--- src/rtl/regfile_pkg.sv ---
// Shared register-file constants and types used by the write-port arbiter.
package regfile_pkg;

  localparam int REG_ADDR_W = 5;

  typedef logic [REG_ADDR_W-1:0] reg_addr_t;

  localparam reg_addr_t ZERO_REG = 5'd31;

endpackage

--- src/rtl/rr_arbiter.sv ---
// Combinational round-robin arbiter: rotates the request vector so the
// pointer position lands at bit 0, then scans for the first set bit.
module rr_arbiter #(
  parameter  int NUM_REQ = 4,
  localparam int IDX_W   = $clog2(NUM_REQ)
) (
  input  logic [NUM_REQ-1:0] req,
  input  logic [IDX_W-1:0]   ptr,
  output logic [NUM_REQ-1:0] gnt,
  output logic [IDX_W-1:0]   gnt_idx
);

  localparam logic [IDX_W:0] NUM_REQ_W = (IDX_W + 1)'(NUM_REQ);

  logic [NUM_REQ-1:0] rot;
  logic [IDX_W:0]     idx_sum;
  logic               found;

  always_comb begin
    rot     = NUM_REQ'({req, req} >> ptr);
    idx_sum = '0;
    found   = 1'b0;
    gnt     = '0;
    for (int k = 0; k < NUM_REQ; k++) begin
      if (!found && rot[k]) begin
        found   = 1'b1;
        idx_sum = {1'b0, ptr} + (IDX_W + 1)'(k);
      end
    end
    // Map the rotated position back to an absolute index, modulo NUM_REQ.
    if (idx_sum >= NUM_REQ_W) begin
      idx_sum = idx_sum - NUM_REQ_W;
    end
    gnt_idx = idx_sum[IDX_W-1:0];
    if (found) begin
      gnt[gnt_idx] = 1'b1;
    end
  end

endmodule

--- src/rtl/regfile_write_arbiter.sv ---
// Shares the register file write port among NUM_REQ requesters with
// round-robin arbitration and a single registered output beat.
module regfile_write_arbiter
  import regfile_pkg::*;
#(
  parameter  int NUM_REQ = 4,
  parameter  int DATA_W  = 64,
  parameter  int ADDR_W  = REG_ADDR_W,
  localparam int IDX_W   = $clog2(NUM_REQ)
) (
  input  logic                      clk,
  input  logic                      reset,
  input  logic [NUM_REQ-1:0]        req_valid,
  output logic [NUM_REQ-1:0]        req_ready,
  input  logic [NUM_REQ*ADDR_W-1:0] req_addr,
  input  logic [NUM_REQ*DATA_W-1:0] req_data,
  input  logic                      wr_stall,
  output logic                      wr_en,
  output logic [ADDR_W-1:0]         wr_addr,
  output logic [DATA_W-1:0]         wr_data,
  output logic [IDX_W-1:0]          grant_id
);

  logic               out_full_q, out_full_d;
  logic [ADDR_W-1:0]  wr_addr_q, wr_addr_d;
  logic [DATA_W-1:0]  wr_data_q, wr_data_d;
  logic [IDX_W-1:0]   grant_id_q, grant_id_d;
  logic [IDX_W-1:0]   rr_ptr_q, rr_ptr_d;

  logic [NUM_REQ-1:0] arb_gnt;
  logic [IDX_W-1:0]   arb_idx;
  logic               can_accept;
  logic               grant;
  logic [ADDR_W-1:0]  sel_addr;
  logic [DATA_W-1:0]  sel_data;

  rr_arbiter #(
    .NUM_REQ (NUM_REQ)
  ) u_rr_arbiter (
    .req     (req_valid),
    .ptr     (rr_ptr_q),
    .gnt     (arb_gnt),
    .gnt_idx (arb_idx)
  );

  // A beat may be accepted when the output register is empty or draining now.
  assign can_accept = !out_full_q || !wr_stall;
  assign req_ready  = (reset || !can_accept) ? '0 : arb_gnt;
  assign grant      = |req_ready;
  assign sel_addr   = req_addr[int'(arb_idx)*ADDR_W +: ADDR_W];
  assign sel_data   = req_data[int'(arb_idx)*DATA_W +: DATA_W];

  always_comb begin
    out_full_d = out_full_q;
    wr_addr_d  = wr_addr_q;
    wr_data_d  = wr_data_q;
    grant_id_d = grant_id_q;
    rr_ptr_d   = rr_ptr_q;
    if (grant) begin
      wr_addr_d  = sel_addr;
      wr_data_d  = sel_data;
      grant_id_d = arb_idx;
      out_full_d = (sel_addr != ADDR_W'(ZERO_REG));
      rr_ptr_d   = (arb_idx == IDX_W'(NUM_REQ - 1)) ? '0 : arb_idx + 1'b1;
    end else if (out_full_q && !wr_stall) begin
      out_full_d = 1'b0;
    end
  end

  always_ff @(posedge clk or posedge reset) begin
    if (reset) begin
      out_full_q <= 1'b0;
      wr_addr_q  <= '0;
      wr_data_q  <= '0;
      grant_id_q <= '0;
      rr_ptr_q   <= '0;
    end else begin
      out_full_q <= out_full_d;
      wr_addr_q  <= wr_addr_d;
      wr_data_q  <= wr_data_d;
      grant_id_q <= grant_id_d;
      rr_ptr_q   <= rr_ptr_d;
    end
  end

  assign wr_en    = out_full_q;
  assign wr_addr  = wr_addr_q;
  assign wr_data  = wr_data_q;
  assign grant_id = grant_id_q;

endmodule
--- config.mk ---
export PLATFORM = asap7
export DESIGN_NAME = regfile_write_arbiter
export DESIGN_NICKNAME = d
export VERILOG_FILES = /design/src/rtl/regfile_pkg.sv /design/src/rtl/rr_arbiter.sv /design/src/rtl/regfile_write_arbiter.sv
export SDC_FILE = /design/constraint.sdc
export NUM_CORES = 1
export LEC_CHECK = 0
export ABC_AREA = 1
export BUFFER_PORTS_ARGS = -buffer_cell BUFx2_ASAP7_75t_R
export CAP_MARGIN = 20
export CORE_MARGIN = 1.2
export CORE_UTILIZATION = 45
export CORNER = TC
export DETAILED_ROUTE_END_ITERATION = 6
export GPL_ROUTABILITY_DRIVEN = 0
export PLACE_DENSITY = 0.8
export SETUP_SLACK_MARGIN = 20.0
export SLEW_MARGIN = 20
export SYNTH_ARGS = -nofsm -noshare
export SYNTH_HDL_FRONTEND = slang
export SYNTH_HIERARCHICAL = 1
export SYNTH_MINIMUM_KEEP_SIZE = 0
export SYNTH_SLANG_ARGS = --single-unit
--- constraint.sdc ---
# times in ps, capacitances in fF
create_clock -name clk -period 400 [get_ports clk]
set_input_delay 40 -clock clk [delete_from_list [all_inputs] [get_ports clk]]
set_output_delay 40 -clock clk [all_outputs]
set_load 3 [all_outputs]
==> metrics.md, run 1 <==
| Metric | Value |
|---|---|
| H-tree levels | `3` |
| Status | `complete, but fails checks` |
| Post-route ant nets | `0` |
| Mean Syn Cell Area | `0.124 um^2` |
| F_max | `2.31 GHz` |
| Max Root-Sink Buffers | `2` |
| Chip height | `17.3 um` |
| Main flop type after synthesis | `DFFASRHQNx1` |
| Max FO, Critical Path | `7` |
| Async S/R FF share, synth | `100%` |
| Nets | `1,553` |
| I/O pin total | `359` |
| Pin count of the biggest net entering global routing | `43` |
| Leading post-synthesis cells by cell area | `DFFASRHQNx1 28%, OAI21x1 26%, NOR2x1 14%` |
| Final HPWL DP | `2.31 mm` |
| Non-Filler Instances | `1,383` |
| Max-slew violation count | `0` |
| Die W | `17.3 um` |
| Final period utilization | `108%` |
| Clk Latency, worst-skew pair | `66 ps` |
| Layout cell share with drive strength beyond 1 | `43.0%` |
| Vias per cell | `6.46` |
| Initial core utilization | `46.1%` |
| Commonest non-fill, non-tap cell in the layout | `BUFx2` |
| Total core area | `216 um^2` |
| Flop-to-flop setup slack | `-33 ps` |
| Cell taking the most area after synthesis | `DFFASRHQNx1` |
| WL per Instance | `2.06 um` |
| First-pass GRT wire length | `4.35 mm` |
| M3 wire len | `1.31 mm` |
| CP arrival | `479 ps` |
| Worst flop-to-flop path endpoint | `wr_data[60]` |
| Vias in the first global route | `8,710` |
| Commonest cells after routing, fill and taps aside | `355 x BUFx2, 218 x OAI21x1, 153 x NOR2x1, 87 x INVx1` |
| WL M2 | `919 um` |
| Crit Path Category | `flop to flop` |
| Max-slew headroom | `50.4%` |
| RSZ-0062 raised after global routing | `yes` |
| Max Cap Viol | `0` |
| Hold WC Path Type | `input pin to async pin` |
| # diodes | `0` |
| Area of the mapped netlist | `99.5 um^2` |
| Final Critical Period | `433 ps` |
| Area delta synth->final | `46.4%` |
| TritonCTS clock tree | `done` |
| Yosys Warn Count | `33` |
| Total Wirelength | `2.85 mm` |
| Seq cells post-synth | `74` |
| Synth cell types | `25` |
| Reg2Reg Depth | `17` |
| Transition time at the pin with the least slew margin | `159 ps` |
| Crit start category | `flop` |
| DR iter-0 viols | `142` |
| Setup WS post-layout | `-33.5 ps` |
| Hold Vio Cnt, Final | `0` |
| # hold bufs at CTS | `0` |
| Post-synthesis sequential area ratio | `28.2%` |
| Core Rows | `54` |
| Total Die Area | `298 um^2` |
| Drt first pass iters | `4` |
| Total grt overflow | `0` |
| Dpl ws | `-19.8 ps` |
| CTS Buf Count | `9` |
| Clock sink count | `74` |
| Cells after Synth | `804` |
| Failing checks | `negative setup slack` |
| Worst EP required | `446 ps` |
| Final setup vio count | `78` |
| Worst hold margin | `7.94 ps` |
| Critical R2R Launch | `rr_ptr_q[0]` |
| Global Route Usage Sum | `11.2%` |
| FILL cells | `1,115` |
| Skew final | `5.04 ps` |
| DRC | `0` |
| Via Count | `8,929` |
| Top cell type's share of synthesized area | `28.2%` |
| CP Capture Type | `flop` |
| Clock-pin slew on the worst setup and hold paths | `26 ps` |
| Total placed cells including tap cells | `1,344` |
| WL M4 | `393 um` |
| Buffers on Ports | `358` |
| Root Driver | `BUFx4` |
==> stage by stage <==
stage | utilization (%) | TNS [ps] | instance area, um^2
after floorplan | - | -119 | 106
after global placement | 62.0 | -596 | 134
after detailed placement | 62.0 | -933 | 134
after CTS | 64.6 | -847 | 139
after global routing | 67.5 | -3075 | 146
final | 67.5 | -2047 | 146
==> registers in the layout, summed over array words and instances (netlist names) <==
name      count
wr_en         1
rr_ptr_q      2
wr_addr       5
grant_id      2
wr_data      64
==> kinds of logic after synthesis <==
kind of cell	after synthesis	synth area share, %
compound gates	292	36.0
other cells	1	0.0440
simple gates	277	25.1
flops	74	28.2
xor+xnor	2	0.322
buf+inv	158	10.4
==> cell usage after synthesis, types with 5 or more instances <==
library cell,number
OAI21x1,218
NOR2x1,156
NAND2x1,90
INVx1,89
DFFASRHQNx1,74
OAI22x1,64
BUFx2,38
AND2x2,16
BUFx3,10
BUFx6f,7
AOI21x1,6
BUFx4f,5
==> worst max path at each step <==
stage | depth (start not counted) | endpoint | from
after floorplan | 16 | wr_data[10] | rr_ptr_q[0]
after global routing | 17 | wr_data[53] | rr_ptr_q[0]
after global placement | 16 | wr_data[44] | rr_ptr_q[0]
after CTS | 12 | req_ready[1] | rr_ptr_q[0]
after detailed placement | 16 | wr_data[44] | rr_ptr_q[0]
final | 17 | wr_data[60] | rr_ptr_q[0]
==> worst max-delay path, cell delays in order, from the launching register on <==
cell and delay (ps):
DFFASRHQNx1 79, INVx3 27, BUFx6f 23, NAND2x2 11, NAND2x2 16, NOR2x1 13, NAND2x1 18, NOR2x1 14
AOI21x1 25, NAND2x2 20, NOR2x1 19, BUFx3 20, OAI21x1 15, NAND2x2 27, BUFx6f 31, BUFx12f 26
NAND2x2 11, OAI21x1 8
==> metal layers <==
metal | up-vias | share of wire (%) | track usage (%)
M7 | - | 0 | 0
M6 | 0 | 0 | 0
M5 | 0 | 7.9 | 5.42
M4 | 214 | 14 | 5.58
M3 | 627 | 46 | 21.1
M2 | 4614 | 32 | 23.3
M1 | 3474 | - | -
==> cell type report <==
cell class,instances,area [um^2],area share (%)
multi-input cells,571,64.1,44.0
repair buffers,443,40.8,28.0
flip-flops and latches,74,28.1,19.3
inverters,95,4.53,3.11
tie cells,74,3.24,2.22
well taps,108,3.15,2.16
clock buffers,11,1.20,0.821
clock inverters,5,0.452,0.310
repair inverters,2,0.146,0.100
==> what timing repair did <==
action	CTS	global route
setup buffers	8	4
resized for setup	49	93
cloned	4	7
pin swaps	8	12
endpoints found under the setup margin	78	78
Power of run 1 is not shown: default switching activity piles up to over one toggle a cycle in this logic, so the estimate is an artifact.
==> inputs of run 2 (changes only) <==
REMOVE_ABC_BUFFERS = 1   (was unset)
==> metrics.md, run 2 (synthesized netlist as in run 1, its figures left out) <==
| Metric | Value |
|---|---|
| Total core area | `216 um^2 (unchanged)` |
| First-pass GRT wire length | `4.40 mm (+1.2%)` |
| Layout cell share with drive strength beyond 1 | `41.3% (-1.6 points)` |
| Crit Path Category | `flop to flop` |
| Global Route Usage Sum | `11.4% (+0.17 points)` |
| Buffers on Ports | `358 (unchanged)` |
| Max-slew violation count | `0 (unchanged)` |
| FILL cells | `1,113 (-0.18%)` |
| TritonCTS clock tree | `done` |
| Commonest cells after routing, fill and taps aside | `355 x BUFx2, 218 x OAI21x1, 156 x NOR2x1, 88 x INVx1` |
| Vias per cell | `6.44 (-0.18%)` |
| Area delta synth->final | `45.1%` |
| Root Driver | `BUFx4` |
| # diodes | `0 (unchanged)` |
| Initial core utilization | `46.1% (unchanged)` |
| Nets | `1,567 (+0.90%)` |
| # hold bufs at CTS | `0 (unchanged)` |
| Status | `complete, but fails checks` |
| M3 wire len | `1.27 mm (-2.8%)` |
| Final period utilization | `107% (-1.8 points)` |
| F_max | `2.35 GHz (+1.7%)` |
| Final Critical Period | `426 ps (-7.21 ps)` |
| Max FFs per register | `64 (unchanged)` |
| Clock sink count | `74 (unchanged)` |
| Max Root-Sink Buffers | `2 (unchanged)` |
| Commonest non-fill, non-tap cell in the layout | `BUFx2` |
| DRC | `0 (unchanged)` |
| Drt first pass iters | `4 (unchanged)` |
| CP Capture Type | `flop` |
| Max Cap Viol | `0 (unchanged)` |
| H-tree levels | `3 (unchanged)` |
| Clk Latency, worst-skew pair | `64 ps (-2 ps)` |
| Multi-input gate area | `62.5 um^2 (-2.5%)` |
| Setup WS post-layout | `-26.3 ps (+7.21 ps)` |
| Final setup vio count | `78 (unchanged)` |
| Transition time at the pin with the least slew margin | `162 ps (+3.45 ps)` |
| Worst EP required | `458 ps (+13 ps)` |
| I/O pin total | `359 (unchanged)` |
| WL M4 | `410 um (+4.3%)` |
| Failing checks | `negative setup slack` |
| Die W | `17.3 um (unchanged)` |
| Chip height | `17.3 um (unchanged)` |
| Skew final | `3.93 ps (-1.11 ps)` |
| Vias in the first global route | `8,781 (+0.82%)` |
| Final Util | `66.9% (-0.58 points)` |
| Clock-pin slew on the worst setup and hold paths | `27 ps (about the same)` |
| Total Die Area | `298 um^2 (unchanged)` |
| Post-route ant nets | `0 (unchanged)` |
| RSZ-0062 raised after global routing | `yes` |
| DR iter-0 viols | `110 (-23%)` |
| Crit start category | `flop` |
| Core Rows | `54 (unchanged)` |
| WL per Instance | `2.01 um (-2.2%)` |
| Total grt overflow | `0 (unchanged)` |
| WL M2 | `906 um (-1.4%)` |
| Register area | `28.1 um^2 (unchanged)` |
| Hold WC Path Type | `input pin to flop` |
| Hold Vio Cnt, Final | `0 (unchanged)` |
| CTS Buf Count | `9 (unchanged)` |
| Total Wirelength | `2.81 mm (-1.2%)` |
| Max-slew headroom | `49.4% (-1.1 points)` |
| Final HPWL DP | `2.33 mm (+1.1%)` |
| CP arrival | `485 ps (+5 ps)` |
| Via Count | `9,003 (+0.83%)` |
| Max FO, Critical Path | `12 (+5)` |
| Pin count of the biggest net entering global routing | `36 (-16%)` |
run 2: cell types whose count changed in the layout (fill, tap and decap cells not counted), moves of 2 or more:
cell,before,now
BUFx10,2,4
BUFx12f,29,20
BUFx3,24,37
BUFx6f,33,41
INVx4,3,1
INVx8,0,2
NAND2x1,43,68
NAND2x2,51,26
NOR2x1,153,156
NOR2x2,7,4
run 2: final timing paths:
kind                       slack (ps)  cells past startpoint     endpoint          from
setup / recovery                  -26                     19   wr_data[6]   rr_ptr_q[0]
hold / removal                     11                      5  wr_data[24]  req_data[88]
setup reg to reg                  -26                     19   wr_data[6]   rr_ptr_q[0]
hold reg to reg                    55                      1  wr_data[61]   wr_data[61]
max in group asynchronous         277                      3  wr_data[32]         reset
min in group asynchronous          12                      2  wr_data[13]         reset
run 2: cell type report:
| cell class | instances | area share [%] |
|---|---|---|
| Clock buffer | 11 | 0.828 |
| Clock inverter | 5 | 0.313 |
| Inverter | 95 | 3.11 |
| Multi-Input combinational cell | 571 | 43.3 |
| Sequential cell | 74 | 19.4 |
| Tap cell | 108 | 2.18 |
| Tie cell | 74 | 2.24 |
| Timing Repair Buffer | 459 | 28.6 |
run 2: worst max-delay path: stages (launching register included):
cell and delay (ps):
DFFASRHQNx1 65, INVx1 20, BUFx6f 23, BUFx6f 19, NAND2x2 12, NAND2x2 15
NOR2x1 13, NAND2x1 18, NOR2x1 14, AOI21x1 23, INVx2 14, NOR2x2 15
NOR2x1 16, BUFx3 20, OAI21x1 20, NAND2x2 21, BUFx6f 31, BUFx12f 26
NAND2x1 15, OAI21x1 12
run 2: per-layer routing:
layer / share of wire [%] / global-route usage (%)
M2: 32 / 22.6
M3: 45 / 21.7
M4: 15 / 6.65
M5: 7.9 / 5.22
M6: 0 / 0
M7: 0 / 0
run 2: through the flow:
step	cell area (um^2)	worst slack, ps	std cells	setup TNS [ps]	hold slack, ps
after floorplan	96.7	-642	814	-46851	54.8
after global placement	135	-9.70	1358	-270	56.2
after detailed placement	135	-13.3	1358	-616	56.6
after CTS	143	-19.8	1395	-1205	9.24
after global routing	144	-41.9	1397	-2762	8.36
final	144	-26.3	1397	-1568	11.4
run 2: what timing repair did:
item,in CTS,in global routing
gates cloned,8,0
setup buffers,13,2
endpoints found under the setup margin,78,78
gates resized for setup,75,15
pin swaps,18,6
endpoints found under the hold margin,0,0
Power of run 2 is left out for the same reason.
==> inputs of run 3 (changes only) <==
CELL_PAD_IN_SITES_DETAIL_PLACEMENT = 1   (was unset)
CELL_PAD_IN_SITES_GLOBAL_PLACEMENT = 2   (was unset)
CORE_UTILIZATION = 31   (was 45)
MAX_ROUTING_LAYER = M5   (was unset)
PLACE_DENSITY = unset   (was 0.8)
PLACE_DENSITY_LB_ADDON = 0.1   (was unset)
clock period = 505 ps   (was 400 ps; I/O delays follow)
==> metrics.md, run 3 (synthesized netlist as in run 1, its figures left out) <==
| Metric | Value |
|---|---|
| I/O pin total | `359 (unchanged)` |
| Max FO, Critical Path | `57 (+45)` |
| # hold bufs at CTS | `0 (unchanged)` |
| Die W | `20.3 um (+18%)` |
| Max-slew headroom | `26.6% (-23 points)` |
| Setup WS post-layout | `27.7 ps (+53.9 ps)` |
| Total core area | `314 um^2 (+45%)` |
| Max Cap Viol | `0 (unchanged)` |
| Setup TNS | `0 ps (+1568 ps)` |
| CTS Buf Count | `9 (unchanged)` |
| Buffers on Ports | `358 (unchanged)` |
| Max FFs per register | `64 (unchanged)` |
| TritonCTS clock tree | `done` |
| Hold Vio Cnt, Final | `0 (unchanged)` |
| Chip height | `20.3 um (+18%)` |
| Status | `completed` |
| Worst EP required | `563 ps (+104 ps)` |
| Clk Latency, worst-skew pair | `65 ps (about the same)` |
| Total Die Area | `413 um^2 (+38%)` |
| Crit start category | `flop` |
| Max Root-Sink Buffers | `2 (unchanged)` |
| Commonest cells after routing, fill and taps aside | `359 x BUFx2, 218 x OAI21x1, 155 x NOR2x1, 87 x INVx1, 79 x NAND2x1` |
| WL M2 | `1.06 mm (+17%)` |
| M3 wire len | `1.35 mm (+6.3%)` |
| F_max | `2.09 GHz (-11%)` |
| Nets | `1,517 (-3.2%)` |
| Highest metal layer with signal wires | `M5` |
| Clock-pin slew on the worst setup and hold paths | `26 ps (-2 ps)` |
| H-tree levels | `3 (unchanged)` |
| Clock sink count | `74 (unchanged)` |
| Final setup vio count | `0 (-100%)` |
| Crit Path Category | `flop to flop` |
| Skew final | `4.21 ps (+0.283 ps)` |
| Final period utilization | `94.5% (-12 points)` |
| Layout cell share with drive strength beyond 1 | `38.3% (-3.1 points)` |
| Vias per cell | `6.19 (-3.9%)` |
| CP arrival | `535 ps (+50 ps)` |
| Vias in the first global route | `8,559 (-2.5%)` |
| Total Wirelength | `3.07 mm (+9.0%)` |
| Pin count of the biggest net entering global routing | `65 (+81%)` |
| First-pass GRT wire length | `4.50 mm (+2.2%)` |
| Core Rows | `65 (+20%)` |
| Dpl ws | `19.6 ps (+32.9 ps)` |
| # diodes | `0 (unchanged)` |
| Global Route Usage Sum | `11.3% (-0.086 points)` |
| Hold WC Path Type | `input pin to flop` |
| Post-route ant nets | `0 (unchanged)` |
| Design Area, Final | `137 um^2 (-5.1%)` |
| DR iter-0 viols | `71 (-35%)` |
| FILL cells | `2,222 (+100%)` |
| Via Count | `8,477 (-5.8%)` |
| Commonest non-fill, non-tap cell in the layout | `BUFx2` |
| WL M4 | `327 um (-20%)` |
| Drt first pass iters | `4 (unchanged)` |
| Max-slew violation count | `0 (unchanged)` |
| WL per Instance | `2.24 um (+11%)` |
| Area after DPL | `130 um^2 (-3.8%)` |
| DRC | `0 (unchanged)` |
| RSZ-0062 raised after global routing | `no` |
| Transition time at the pin with the least slew margin | `235 ps (+72.7 ps)` |
| Final Critical Period | `477 ps (+51.1 ps)` |
| Initial core utilization | `31.7% (-14 points)` |
| Total grt overflow | `0 (unchanged)` |
| Area delta synth->final | `37.7%` |
| Final HPWL DP | `2.45 mm (+4.9%)` |
| Root Driver | `BUFx4` |
| CP Capture Type | `flop` |
run 3: final cells by class:
| class | instances | area, um^2 | area share, % |
|---|---|---|---|
| timing repair buffer | 409 | 33.8 | 24.6 |
| multi-input combinational | 571 | 62.0 | 45.2 |
| clock buffer | 12 | 1.40 | 1.02 |
| tie | 74 | 3.24 | 2.36 |
| clock inverter | 4 | 0.394 | 0.287 |
| sequential | 74 | 28.1 | 20.5 |
| inverter | 95 | 4.42 | 3.22 |
| tap | 130 | 3.79 | 2.77 |
run 3: what timing repair did:
action | 4_1_cts | 5_1_grt
cloned | 0 | 6
endpoints found under the setup margin | 1 | 54
pin swaps | 0 | 28
gates resized for setup | 1 | 42
setup buffers | 0 | 18
run 3: through the flow:
stage | cells | hold WS (ps) | util (%)
finish | 1369 | 19.5 | 43.7
global route | 1369 | 17.0 | 43.7
CTS | 1344 | 16.3 | 42.1
detailed placement | 1328 | 56.6 | 41.5
global placement | 1328 | 56.2 | 41.5
floorplan | 814 | 54.8 | -
run 3: path summary, 6_finish.rpt:
path | start | endpoint | slack, ps | cells past startpoint
max | rr_ptr_q[0] | wr_data[44] | 28 | 16
min | wr_stall | wr_en | 19 | 5
max reg2reg | rr_ptr_q[0] | wr_data[44] | 28 | 16
min reg2reg | wr_data[24] | wr_data[24] | 55 | 1
max in group asynchronous | reset | wr_data[17] | 348 | 3
min in group asynchronous | reset | wr_addr[1] | 28 | 2
run 3: layer usage:
layer,up-vias,track usage (%)
M7,-,-
M5,0,5.35
M3,503,16.1
M2,4333,17.0
M6,0,-
M4,239,4.62
M1,3402,-
run 3: worst max-delay path: stages, from the launching register on:
cell and delay (ps):
DFFASRHQNx1 68, INVx2 20, BUFx6f 22, BUFx4f 21, NOR2x1 14, NOR2x1 19
OAI21x1 24, NAND2x1 21, INVx1 11, OAI21x1 35, INVx5 27, BUFx12f 25
BUFx24 31, OAI21x1 31, OAI22x1 24, NAND2x2 18, OAI21x1 13
Power of run 3 is left out for the same reason.
